File: src/rtl/ram_pkg.sv
// rtl/ram_pkg.sv - shared widths and FSM state type for the RAM access sequencer
package ram_pkg;

  localparam int ADDR_W = 16;
  localparam int DATA_W = 8;
  localparam int CNT_W  = 4;

  typedef enum logic [2:0] {
    ST_IDLE,
    ST_WAIT,
    ST_WR,
    ST_RD,
    ST_RSP
  } ram_seq_state_t;

endpackage

File: src/rtl/ram_wait_cnt.sv
// rtl/ram_wait_cnt.sv - loadable settling-cycle down-counter with zero flag
module ram_wait_cnt
  import ram_pkg::*;
(
  input  logic             clk,
  input  logic             rst_n,
  input  logic             load_i,
  input  logic [CNT_W-1:0] load_val_i,
  input  logic             dec_i,
  output logic             zero_o
);

  logic [CNT_W-1:0] cnt_q, cnt_d;

  always_comb begin
    cnt_d = cnt_q;
    if (load_i) begin
      cnt_d = load_val_i;
    end else if (dec_i && (cnt_q != '0)) begin
      cnt_d = cnt_q - CNT_W'(1);
    end
  end

  always_ff @(posedge clk or negedge rst_n) begin
    if (!rst_n) begin
      cnt_q <= '0;
    end else begin
      cnt_q <= cnt_d;
    end
  end

  assign zero_o = (cnt_q == '0);

endmodule

File: src/rtl/ram_seq.sv
// rtl/ram_seq.sv - single-request sequencer driving the RAM array decode/mux trees
// Optional even-parity protection on the array data path: RAM_SEQ_PARITY_EN.
module ram_seq #(
  parameter int          ADDR_W      = ram_pkg::ADDR_W,
  parameter int          DATA_W      = ram_pkg::DATA_W,
  parameter int unsigned WAIT_CYCLES = 1
) (
  input  logic              clk,
  input  logic              reset,
  input  logic              req_valid,
  output logic              req_ready,
  input  logic              req_we,
  input  logic [ADDR_W-1:0] req_addr,
  input  logic [DATA_W-1:0] req_wdata,
  output logic              rsp_valid,
  input  logic              rsp_ready,
  output logic [DATA_W-1:0] rsp_rdata,
  output logic [ADDR_W-1:0] mem_addr,
`ifdef RAM_SEQ_PARITY_EN
  output logic [DATA_W:0]   mem_wdata,
  output logic              mem_we,
  input  logic [DATA_W:0]   mem_rdata,
  output logic              busy,
  output logic              rsp_err
`else
  output logic [DATA_W-1:0] mem_wdata,
  output logic              mem_we,
  input  logic [DATA_W-1:0] mem_rdata,
  output logic              busy
`endif
);

  import ram_pkg::*;

`ifdef RAM_SEQ_PARITY_EN
  localparam int MW = DATA_W + 1;
`else
  localparam int MW = DATA_W;
`endif

  localparam logic [CNT_W-1:0] WAIT_LOAD =
    (WAIT_CYCLES == 0) ? '0 : CNT_W'(WAIT_CYCLES - 1);

  ram_seq_state_t    state_q, state_d;
  logic [ADDR_W-1:0] addr_q, addr_d;
  logic [MW-1:0]     wdata_q, wdata_d;
  logic              we_q, we_d;
  logic [DATA_W-1:0] rdata_q, rdata_d;
  logic              err_q, err_d;
  logic              cnt_load, cnt_dec, cnt_zero;

  ram_wait_cnt u_wait_cnt (
    .clk        (clk),
    .rst_n      (reset),
    .load_i     (cnt_load),
    .load_val_i (WAIT_LOAD),
    .dec_i      (cnt_dec),
    .zero_o     (cnt_zero)
  );

  always_comb begin
    state_d  = state_q;
    addr_d   = addr_q;
    wdata_d  = wdata_q;
    we_d     = we_q;
    rdata_d  = rdata_q;
    err_d    = err_q;
    cnt_load = 1'b0;
    cnt_dec  = 1'b0;
    unique case (state_q)
      ST_IDLE: begin
        if (req_valid) begin
          addr_d   = req_addr;
`ifdef RAM_SEQ_PARITY_EN
          wdata_d  = {^req_wdata, req_wdata};
`else
          wdata_d  = req_wdata;
`endif
          we_d     = req_we;
          cnt_load = 1'b1;
          if (WAIT_CYCLES == 0) begin
            state_d = req_we ? ST_WR : ST_RD;
          end else begin
            state_d = ST_WAIT;
          end
        end
      end
      ST_WAIT: begin
        if (cnt_zero) begin
          state_d = we_q ? ST_WR : ST_RD;
        end else begin
          cnt_dec = 1'b1;
        end
      end
      ST_WR: begin
        state_d = ST_IDLE;
      end
      ST_RD: begin
        rdata_d = mem_rdata[DATA_W-1:0];
`ifdef RAM_SEQ_PARITY_EN
        err_d   = ^mem_rdata;
`else
        err_d   = 1'b0;
`endif
        state_d = ST_RSP;
      end
      ST_RSP: begin
        if (rsp_ready) begin
          state_d = ST_IDLE;
        end
      end
      default: begin
        state_d = ST_IDLE;
      end
    endcase
  end

  always_ff @(posedge clk or negedge reset) begin
    if (!reset) begin
      state_q <= ST_IDLE;
      addr_q  <= '0;
      wdata_q <= '0;
      we_q    <= 1'b0;
      rdata_q <= '0;
      err_q   <= 1'b0;
    end else begin
      state_q <= state_d;
      addr_q  <= addr_d;
      wdata_q <= wdata_d;
      we_q    <= we_d;
      rdata_q <= rdata_d;
      err_q   <= err_d;
    end
  end

  // Gate ready with reset so upstream never sees an accept window while held in reset.
  assign req_ready = reset && (state_q == ST_IDLE);
  assign busy      = (state_q != ST_IDLE);
  assign mem_we    = (state_q == ST_WR);
  assign rsp_valid = (state_q == ST_RSP);
  assign rsp_rdata = rdata_q;
  assign mem_addr  = addr_q;
  assign mem_wdata = wdata_q;
`ifdef RAM_SEQ_PARITY_EN
  assign rsp_err   = err_q;
`endif

  logic unused_err;
  assign unused_err = err_q;

endmodule

File: config.mk
export PLATFORM = asap7
export DESIGN_NAME = ram_seq
export DESIGN_NICKNAME = d
export VERILOG_FILES = /design/src/rtl/ram_pkg.sv /design/src/rtl/ram_wait_cnt.sv /design/src/rtl/ram_seq.sv
export SDC_FILE = /design/constraint.sdc
export NUM_CORES = 1
export LEC_CHECK = 0
export BUFFER_PORTS_ARGS = -buffer_cell BUFx2_ASAP7_75t_R
export CAP_MARGIN = 40
export CORE_AREA = 1.5 1.5 9.8 10
export CORNER = BC
export DETAILED_ROUTE_END_ITERATION = 10
export DIE_AREA = 0 0 11.3 11.5
export HOLD_SLACK_MARGIN = 8.0
export PLACE_DENSITY = 0.66
export SLEW_MARGIN = 20
export SYNTH_ARGS = -nofsm -noshare
export SYNTH_HDL_FRONTEND = slang
export SYNTH_SLANG_ARGS = --single-unit
File: constraint.sdc
# times in ps, capacitances in fF
create_clock -name clk -period 190 [get_ports clk]
set_input_delay 38 -clock clk [delete_from_list [all_inputs] [get_ports clk]]
set_output_delay 38 -clock clk [all_outputs]
set_load 0.5 [all_outputs]
Word level (Yosys, flattened, before mapping)
Cells that the tools add are included.
Operators by class
  add/subtract/negate cells: 1
  equality and inequality tests: 7
  multiplexer cells: 11
  reductions and logical operators: 9
Operator list (number)
  case mux 3 bit (4 select lines): 1
  2-to-1 mux 3 bit: 3
  2-to-1 mux 4 bit: 2
  == test 3 x 2 -> 1 bit, second input constant: 2
  2-to-1 mux 1 bit: 5
  zero test 4 bit: 1
  inequality test 2 bit, second input constant: 2
  nonzero test 4 bit: 1
  subtractor 4 x 1 -> 4 bit, second input constant: 1
  == test 3 x 1 -> 1 bit, second input constant: 1
  == test 3 bit, second input constant: 1
  zero test 3 bit: 1
  AND reduction 3 bit: 1
  nonzero test 3 bit: 1
  logical AND 1 bit: 2
  inequality test 2 x 1 -> 1 bit, second input constant: 1
  AND reduction 2 bit: 1
  nonzero test 2 bit: 1
Word-level totals
  register bits after elaboration: 40
  input port bits: 37
  output and inout bits: 36
  word-level logic and storage cells: 34

Depth between registers and ports, before layout
Gate-level depths: netlist (run 1).
  depth after elaboration: 6
  gate-level depth with buffers: 5
  mapped depth without buffers: 3

Modules after synthesis
From an unflattened synthesis (run 1), not the netlist that was laid out.
Second synthesis, totals
  cells, all modules: 188
  area total of the unflattened synthesis: 27.862 um^2
Modules (own cells, without submodules)
  ram_seq: times used 1, cells each 162, area each 24.115 um^2, sequential area each 13.647 um^2
  ram_wait_cnt: times used 1, cells each 26, area each 3.747 um^2, sequential area each 1.516 um^2

Worst setup path after synthesis (run 1)
Ideal clock, no wire load.
  path type: reg2reg
  from: register state_q[0]
  to: register rdata_q[0] (netlist: rsp_rdata[0])
  arrival time: 134.9 ps
  path slack: 40.4 ps
  stages on the path, launching flop included: 5
  path through: DFFASRHQNx1 > INVx1 > AND3x1 > BUFx2 > OA21x2
On the way
  cells in the longest elaborated chain, start to end: 1
RTL lines
  start: declaration: line ram_seq.sv:44  | ram_seq_state_t state_q, state_d;
  start signal: assignment: line ram_seq.sv:127  | state_q <= state_d;
  == test 3 x 2 -> 1 bit: line ram_seq.sv:70  | unique case (state_q)
  end signal: assignment: line ram_seq.sv:131  | rdata_q <= rdata_d;
  end: declaration: line ram_seq.sv:48  | logic [DATA_W-1:0] rdata_q, rdata_d;
Every way passes these cells.
A chain may end at the register's enable or synchronous reset.

Worst setup path after layout (run 1)
  from: register state_q[1]
  to: output mem_we
On the way
  cells in the longest elaborated chain, start to end: 1
RTL lines
  == test 3 x 2 -> 1 bit: line ram_seq.sv:139  | assign mem_we = (state_q == ST_WR);
  end: declaration: line ram_seq.sv:27  | output logic mem_we,
Every way passes these cells.

==> results by group, run 1 <==
Global route
  • Vias in the first global route: 1928
  • GRT Residual Overflow: 0
  • First-pass GRT wire length: 892 um
  • GRT Util Overall: 5.39%
  • Largest net degree at the start of global routing: 41

Placed design
  • Area post-placement: 35.5 um2
  • Global placement routability congestion: 0.498
  • Post-DP HPWL: 424 um
  • Pre-CTS setup slack: 33.0 ps
  • Cell Count Post-Placement: 353
  • PortBufs: 72

Detailed routing
  • WL final: 556 um
  • Initial DRT Pass Iterations: 2
  • WL M3: 274 um
  • Detail Route Antenna Nets: 0
  • WL/cell: 1.49 um
  • M4 wire len: 30 um
  • M2 Wirelength: 196 um
  • Iter 0 DRT Violations: 30
  • Via density: 5.30
  • Via Count: 1972
  • Drt drc: 0

Setup path
  • Worst r2r src: state_q[2]$_DFFE_PN0P_
  • Required time worst endpoint: 152 ps
  • CP startpoint: state_q[1]$_DFFE_PN0P_
  • CP max FO: 4
  • Worst EP arrival: 148 ps
  • Critical path class: register to output pin
  • CP Capture Type: output pin
  • Reg2Reg Depth: 4
  • Startpoint Class: register
  • R2r endpoint: mem_addr[3]$_DFFE_PN0P_
  • Flop-to-flop setup slack: 19 ps
  • Critical Path Sink: mem_we

STA
  • Clock skew: 2.75 ps
  • Final Cycle Share: 98.0%
  • F_max: 5370 MHz
  • Setup ws final: 3.80 ps
  • Final Hold Fails: 0
  • Slew Viols, Final: 0
  • Minimum clock period: 186 ps
  • Worst-Margin Slew: 90.5 ps
  • Endpoints failing setup: 0
  • RSZ-0062 raised after global routing: yes
  • Relative slew slack: 71.7%

Worst hold path
  • Hold crit path type: primary input to register

Power
  • Worst vdd ir: 8.35 mV
  • Leak: 16.3 nW
  • PwrDens: 42600 nW/um2
  • Total Power: 1.59 mW

Yosys
  • Avg Cell Area, Syn: 0.150 um2
  • Synth cell types: 21
  • Synth area leaders: DFFASRHQNx1 56%, NOR2x1 8.1%, AO21x2 7.5%
  • Seq/Total Area, Yosys: 55.9%
  • Seq cells post-synth: 40
  • Cell taking the most area after synthesis: DFFASRHQNx1
  • Synth warn: 1
  • Synth top area share: 55.9%
  • Post-synthesis cell count: 181
  • Synthesized area: 27.1 um2

Final layout
  • Layout area overhead: 37.3%
  • Fill cells: 391
  • Fraction of layout cells with a size suffix above 1: 42.6%
  • Most common cell after layout, fill and taps aside: BUFx2
  • Commonest cells after routing, fill and taps aside: 85 x BUFx2, 40 x DFFASRHQNx1, 40 x TIEHIx1
  • Inserted Diodes: 0
  • Final nets: 347
  • Post-route insts no fill: 372
  • Final Cell Area: 37.3 um2
  • Post-layout util: 53.9%

Clock network
  • Num CTS Buffers: 5
  • Worst-Skew Late Latency: 38 ps
  • Reg clk slew, reported paths: 25 ps
  • H-Tree Depth: 2
  • CTS tree: built
  • Max clock buf depth: 2
  • Clock Sinks: 40
  • Clock tree root buffer cell: BUFx2

Die
  • I/O pins: 73
  • Core ar.: 69.2 um2
  • Initial core utilization: 39.2%
  • Die height: 11.5 um
  • FP Rows: 31
  • Die width: 11.3 um
  • Die Area: 130 um2

Flow run
  • Maxcap violations: 0

Status
  • Outcome: finished, final reports clean
[final cells by class]
class	count	area (um2)	area share, %
flip-flops and latches	40	15.2	40.7
multi-input cells	91	9.05	24.3
repair buffers	92	7.04	18.9
well taps	62	1.81	4.85
inverters	40	1.78	4.77
tie cells	40	1.75	4.69
clock buffers	7	0.671	1.80
[through the flow]
| stage | TNS, ps | hold slack, ps |
|---|---|---|
| 6_report | 0 | 11.3 |
| 5_1_grt | -3.42 | 8.08 |
| 4_1_cts | -1.57 | 8.20 |
| 3_5_place_dp | 0 | 40.4 |
| 3_3_place_gp | 0 | 40.0 |
| 2_1_floorplan | 0 | 21.1 |
[cells by family (layout without fill, tap and decap cells)]
logic type	Yosys count	after routing	synth area share (%)
other cells	1	40	0.161
compound gates	42	42	16.6
flops	40	40	55.9
buf+inv	49	139	10.9
simple gates	49	49	16.6
[synthesized netlist by cell type (all sizes together)]
cell type  instances
DFFASRHQN         40
INV               40
AO21              28
NOR2              25
BUF                9
OR4                9
OA21               8
AND3               6
AND4               3
AOI21              3
NAND2              3
AND2               2
AOI211             2
AO31               1
OR5                1
TIEHI              1
[worst min-delay path by stage]
stage	startpoint	endpoint	slack, ps	cells past startpoint
after floorplan	reset	mem_addr[0]$_DFFE_PN0P_	21	0
after global placement	u_wait_cnt.cnt_q[3]$_DFFE_PN0P_	u_wait_cnt.cnt_q[3]$_DFFE_PN0P_	40	1
after detailed placement	u_wait_cnt.cnt_q[3]$_DFFE_PN0P_	u_wait_cnt.cnt_q[3]$_DFFE_PN0P_	40	1
after CTS	req_wdata[0]	mem_wdata[0]$_DFFE_PN0P_	8	2
after global routing	req_wdata[5]	mem_wdata[5]$_DFFE_PN0P_	8	2
final	req_addr[7]	mem_addr[7]$_DFFE_PN0P_	11	2
[sequential cells by signal, summed over array words and instances, names as in the netlist]
register / count
mem_wdata: 8
we_q: 1
u_wait_cnt.cnt_q: 4
rsp_rdata: 8
mem_addr: 16
state_q: 3
[report_power, final]
group          internal, mW  switching, mW
Combinational         0.445          0.344
Clock                0.0778         0.0969
Sequential            0.520          0.102
Total                  1.04          0.543
[critical path, cell delays in order (launching register included)]
cell	delay, ps
DFFASRHQNx1	56
BUFx6f	20
INVx3	5
AND3x1	17
BUFx3	12
[layer usage]
metal	track usage, %	vias up	share of wire (%)
M1	-	787	-
M2	10.6	1020	35
M3	11.1	105	49
M7	0	-	0
M5	3.08	0	9.9
M4	1.63	60	5.4
M6	0	0	0
[repair_timing]
action	in CTS	in global routing
setup endpoints to repair	3	3
hold endpoints to repair	3	5
setup buffers	2	2
hold buffers	3	5
gates resized for setup	2	4
No activity file was read; power rests on OpenSTA's default activity.
==> run 2: changes to the inputs <==
Settings changed: PLACE_DENSITY 0.66 to 0.74.
==> results by group, run 2 (same netlist as run 1, synthesis figures left out) <==
Die
  • Initial core utilization: 39.2% (unchanged)
  • Die height: 11.5 um (unchanged)
  • Core ar.: 69.2 um2 (unchanged)
  • Die Area: 130 um2 (unchanged)
  • I/O pins: 73 (unchanged)
  • FP Rows: 31 (unchanged)
  • Die width: 11.3 um (unchanged)

Global route
  • GRT busiest layer: M3 (unchanged)
  • GRT Util Overall: 5.41% (was 5.39%)
  • M4 Use GR: 1.66% (was 1.63%)
  • Grt M2 use: 9.68% (was 10.6%)
  • Largest net degree at the start of global routing: 41 (unchanged)
  • First-pass GRT wire length: 905 um (was 892 um)
  • Vias in the first global route: 1930 (was 1928)
  • GRT Residual Overflow: 0 (unchanged)
  • GR Util M3: 11.8% (was 11.1%)

Clock network
  • Max clock buf depth: 2 (unchanged)
  • H-Tree Depth: 2 (unchanged)
  • Clock Sinks: 40 (unchanged)
  • Worst-Skew Late Latency: 40 ps (was 38 ps)
  • CTS tree: built (unchanged)
  • Clock tree root buffer cell: BUFx2 (unchanged)
  • Reg clk slew, reported paths: 29 ps (was 25 ps)
  • Num CTS Buffers: 5 (unchanged)

Power
  • Psw: 0.572 mW (was 0.543 mW)
  • Sw frac: 35.7% (was 34.2%)
  • Combinational fraction of design power: 50.9% (was 49.8%)
  • PwrDens: 41600 nW/um2 (was 42600 nW/um2)
  • Worst vdd ir: 6.93 mV (was 8.35 mV)
  • Clock power share: 10.0% (was 11.0%)
  • Sequential power share: 39.1% (was 39.2%)
  • Leak: 17.1 nW (was 16.3 nW)
  • P_int: 1.03 mW (was 1.04 mW)

STA
  • Setup ws final: 0.934 ps (was 3.80 ps)
  • Final Cycle Share: 99.5% (was 98.0%)
  • Minimum clock period: 189 ps (was 186 ps)
  • Clock skew: 4.19 ps (was 2.75 ps)
  • Final Hold Fails: 0 (unchanged)
  • Relative slew slack: 72.9% (was 71.7%)
  • F_max: 5290 MHz (was 5370 MHz)
  • RSZ-0062 raised after global routing: yes (unchanged)
  • Worst-Margin Slew: 86.6 ps (was 90.5 ps)
  • Endpoints failing setup: 0 (unchanged)
  • Slew Viols, Final: 0 (unchanged)

Final layout
  • Layout area overhead: 42.0% (was 37.3%)
  • Most common cell after layout, fill and taps aside: BUFx2 (unchanged)
  • Final Cell Area: 38.5 um2 (was 37.3 um2)
  • Post-route insts no fill: 391 (was 372)
  • Fraction of layout cells with a size suffix above 1: 45.9% (was 42.6%)
  • Inserted Diodes: 0 (unchanged)
  • Final nets: 365 (was 347)
  • Commonest cells after routing, fill and taps aside: 99 x BUFx2, 40 x DFFASRHQNx1, 40 x TIEHIx1 (was 85 x BUFx2, 40 x DFFASRHQNx1, 40 x TIEHIx1)
  • Max FFs per register: 16 (unchanged)
  • Fill cells: 384 (was 391)

Detailed routing
  • Initial DRT Pass Iterations: 2 (unchanged)
  • WL/cell: 1.49 um (about the same)
  • Via density: 5.26 (was 5.30)
  • Drt drc: 0 (unchanged)
  • Via Count: 2055 (was 1972)
  • WL final: 581 um (was 556 um)
  • Detail Route Antenna Nets: 0 (unchanged)
  • Iter 0 DRT Violations: 42 (was 30)

Setup path
  • Startpoint Class: register (unchanged)
  • CP max FO: 4 (unchanged)
  • Critical path class: register to output pin (unchanged)
  • Worst EP arrival: 151 ps (was 148 ps)
  • Required time worst endpoint: 152 ps (about the same)
  • CP Capture Type: output pin (unchanged)

Placed design
  • Global placement routability congestion: 0.522 (was 0.498)
  • Post-DP HPWL: 444 um (was 424 um)
  • PortBufs: 72 (unchanged)
  • Cell Count Post-Placement: 352 (was 353)
  • Pre-CTS setup slack: 32.7 ps (was 33.0 ps)
  • Area post-placement: 35.4 um2 (was 35.5 um2)

Worst hold path
  • Hold crit path type: primary input to register (unchanged)

Flow run
  • Maxcap violations: 0 (unchanged)

Status
  • Outcome: finished, final reports clean (unchanged)
-- run 2: cell count changes in the layout (fill, tap and decap cells not counted), sizes merged --
cell  delta
BUF     +16
INV      +3
-- run 2: what timing repair did --
action                                  CTS  global route
gates cloned                              0             0
setup buffers                             5             2
hold buffers                              5            19
hold endpoints to repair                  5            19
endpoints found under the setup margin    4             3
gates resized for setup                   2             3
pin swaps                                 0             0
-- run 2: final timing paths --
check	cells after the start	slack [ps]	startpoint	end
setup reg to reg	4	11	state_q[2]$_DFFE_PN0P_	mem_addr[8]$_DFFE_PN0P_
hold reg to reg	1	42	u_wait_cnt.cnt_q[3]$_DFFE_PN0P_	u_wait_cnt.cnt_q[3]$_DFFE_PN0P_
setup / recovery	4	0.9	state_q[1]$_DFFE_PN0P_	mem_we
min in group asynchronous	2	18	reset	rsp_rdata[7]$_DFFE_PN0P_
hold / removal	2	10	req_addr[3]	mem_addr[3]$_DFFE_PN0P_
max in group asynchronous	2	149	reset	mem_addr[2]$_DFFE_PN0P_
-- run 2: stage by stage --
stage / util (%) / setup TNS (ps) / hold WS (ps) / total power [mW]
after detailed placement: 51.2 / 0 / 42.5 / 1.40
final: 55.7 / 0 / 9.51 / 1.60
after CTS: 53.4 / -2.08 / 8.10 / 1.59
after global routing: 55.7 / -9.42 / 7.57 / 1.67
after floorplan: - / 0 / 21.1 / 1.19
after global placement: 51.2 / 0 / 40.2 / 1.38
-- run 2: metal layers --
layer	wire [um]	vias up
M7	0	-
M6	0	0
M5	53	0
M4	34	59
M3	310	117
M2	182	1055
M1	-	824
-- run 2: power groups by stage --
stage	logic [mW]	registers, mW	clock network, mW
floorplan	0.561	0.628	0
global placement	0.750	0.635	0
detailed placement	0.759	0.637	0
CTS	0.799	0.628	0.164
global route	0.859	0.637	0.172
finish	0.815	0.627	0.160
-- run 2: final cells by class --
class	count	area [um2]	area share, %
clock buffer	5	0.365	0.946
clock inverter	3	0.262	0.681
inverter	40	1.76	4.58
multi-input combinational	91	9.05	23.5
sequential	40	15.2	39.3
tap	62	1.81	4.69
tie	40	1.75	4.54
timing repair buffer	110	8.37	21.7
-- run 2: critical path, stage by stage (launching register included) --
cell and delay, ps:
DFFASRHQNx1 55, BUFx3 21, INVx2 6, AND3x1 17
BUFx3 12
==> run 3: changes to the inputs <==
--- a/config.mk
+++ b/config.mk
@@ -13,5 +13,5 @@
 export DIE_AREA = 0 0 11.3 11.5
 export HOLD_SLACK_MARGIN = 8.0
-export PLACE_DENSITY = 0.74
+export PLACE_DENSITY = 0.66
 export SLEW_MARGIN = 20
 export SYNTH_ARGS = -nofsm -noshare
==> constraint.sdc (replaced) <==
# times in ps, capacitances in fF
create_clock -name clk -period 190 [get_ports clk]
set_input_delay 19 -clock clk [delete_from_list [all_inputs] [get_ports clk]]
set_output_delay 19 -clock clk [all_outputs]
set_load 0.5 [all_outputs]
==> results by group, run 3 (same netlist as run 1, synthesis figures left out) <==
Global route
  • GRT Util Overall: 5.65% (was 5.41%)
  • GRT Residual Overflow: 0 (unchanged)
  • First-pass GRT wire length: 946 um (was 905 um)
  • Vias in the first global route: 2055 (was 1930)
  • Largest net degree at the start of global routing: 41 (unchanged)

Die
  • Core ar.: 69.2 um2 (unchanged)
  • Initial core utilization: 39.2% (unchanged)
  • Die height: 11.5 um (unchanged)
  • Die Area: 130 um2 (unchanged)
  • FP Rows: 31 (unchanged)
  • I/O pins: 73 (unchanged)
  • Die width: 11.3 um (unchanged)

Final layout
  • Final nets: 386 (was 365)
  • Post-layout util: 57.7% (was 55.7%)
  • Max FFs per register: 16 (unchanged)
  • Inserted Diodes: 0 (unchanged)
  • Most common cell after layout, fill and taps aside: BUFx2 (unchanged)
  • Fraction of layout cells with a size suffix above 1: 49.1% (was 45.9%)
  • Commonest cells after routing, fill and taps aside: 132 x BUFx2, 40 x DFFASRHQNx1, 40 x TIEHIx1 (was 99 x BUFx2, 40 x DFFASRHQNx1, 40 x TIEHIx1)
  • Fill cells: 387 (was 384)
  • Layout area overhead: 47.1% (was 42.0%)

Detailed routing
  • WL final: 587 um (was 581 um)
  • Initial DRT Pass Iterations: 2 (unchanged)
  • Via density: 5.20 (was 5.26)
  • Drt drc: 0 (unchanged)
  • Via Count: 2143 (was 2055)
  • M2 Wirelength: 207 um (was 182 um)
  • WL/cell: 1.42 um (was 1.49 um)
  • WL M3: 292 um (was 310 um)
  • M4 wire len: 32 um (was 34 um)
  • Iter 0 DRT Violations: 30 (was 42)
  • Detail Route Antenna Nets: 0 (unchanged)

Clock network
  • Reg clk slew, reported paths: 27 ps (was 29 ps)
  • H-Tree Depth: 2 (unchanged)
  • Clock Sinks: 40 (unchanged)
  • Num CTS Buffers: 5 (unchanged)
  • CTS tree: built (unchanged)
  • Clock tree root buffer cell: BUFx2 (unchanged)
  • Max clock buf depth: 2 (unchanged)
  • Worst-Skew Late Latency: 39 ps (was 40 ps)

STA
  • Setup ws final: 7.00 ps (was 0.934 ps)
  • Endpoints failing setup: 0 (unchanged)
  • Slew Viols, Final: 0 (unchanged)
  • RSZ-0062 raised after global routing: no (was yes)
  • F_max: 5460 MHz (was 5290 MHz)
  • Relative slew slack: 72.0% (was 72.9%)
  • Final Cycle Share: 96.3% (was 99.5%)
  • Clock skew: 3.36 ps (was 4.19 ps)
  • Minimum clock period: 183 ps (was 189 ps)
  • Setup TNS Final: 0 ps (unchanged)
  • Worst-Margin Slew: 89.7 ps (was 86.6 ps)
  • Final Hold Fails: 0 (unchanged)

Setup path
  • CP Capture Type: output pin (unchanged)
  • Worst EP arrival: 164 ps (was 151 ps)
  • Startpoint Class: register (unchanged)
  • CP max FO: 12 (was 4)
  • Required time worst endpoint: 171 ps (was 152 ps)
  • Critical path class: register to output pin (unchanged)

Worst hold path
  • Hold crit path type: primary input to register (unchanged)

Flow run
  • Maxcap violations: 0 (unchanged)

Power
  • Leak: 17.5 nW (was 17.1 nW)
  • PwrDens: 39500 nW/um2 (was 41600 nW/um2)
  • Worst vdd ir: 8.70 mV (was 6.93 mV)

Placed design
  • Pre-CTS setup slack: 34.8 ps (was 32.7 ps)
  • Post-DP HPWL: 418 um (was 444 um)
  • PortBufs: 72 (unchanged)
  • Global placement routability congestion: 0.512 (was 0.522)

Status
  • Outcome: finished, final reports clean (unchanged)
## run 3: final timing paths
path,slack [ps],depth (start not counted),to,startpoint
setup / recovery,7,4,req_ready,state_q[1]$_DFFE_PN0P_
hold / removal,13,4,mem_wdata[3]$_DFFE_PN0P_,req_wdata[3]
setup reg to reg,24,3,mem_addr[15]$_DFFE_PN0P_,state_q[2]$_DFFE_PN0P_
hold reg to reg,40,1,u_wait_cnt.cnt_q[3]$_DFFE_PN0P_,u_wait_cnt.cnt_q[3]$_DFFE_PN0P_
max in group asynchronous,152,3,mem_addr[0]$_DFFE_PN0P_,reset
min in group asynchronous,16,3,mem_wdata[7]$_DFFE_PN0P_,reset
## run 3: final cells by class
class	instances	area, um2	area share [%]
clock buffers	8	0.685	1.72
well taps	62	1.81	4.53
tie cells	40	1.75	4.38
multi-input cells	91	9.05	22.7
inverters	40	1.76	4.42
repair buffers	131	9.70	24.3
flip-flops and latches	40	15.2	38.0
## run 3: through the flow
stage | cell area [um2] | total power [mW] | std cells | hold slack [ps]
floorplan | 28.8 | 1.19 | 220 | 2.10
global placement | 35.3 | 1.38 | 351 | 33.7
detailed placement | 35.3 | 1.39 | 351 | 33.8
CTS | 39.8 | 1.58 | 412 | 12.0
global route | 39.9 | 1.64 | 412 | 10.9
finish | 39.9 | 1.58 | 412 | 12.7
## run 3: worst max-delay path: stages (launching register included)
cell	delay, ps
DFFASRHQNx1	46
BUFx3	23
AND2x4	21
AND3x1	20
BUFx2	14
## run 3: per-layer routing
metal	track usage, %	share of wire, %	vias up
M5	3.30	9.4	0
M7	0	0	-
M3	11.4	50	106
M4	1.79	5.5	61
M6	0	0	0
M1	-	-	866
M2	11.3	35	1110
## run 3: repair_timing
item / 4_1_cts / 5_1_grt
resized for setup: 0 / 2
endpoints found under the hold margin: 66 / 0
hold buffers: 53 / 0
setup endpoints to repair: 0 / 2
setup buffers: 0 / 0
## run 3: power breakdown
group	leakage, nW	total (mW)	switching (mW)	internal [mW]
clock network	0.457	0.172	0.0994	0.0725
registers	4.59	0.628	0.107	0.520
logic	12.4	0.776	0.340	0.435
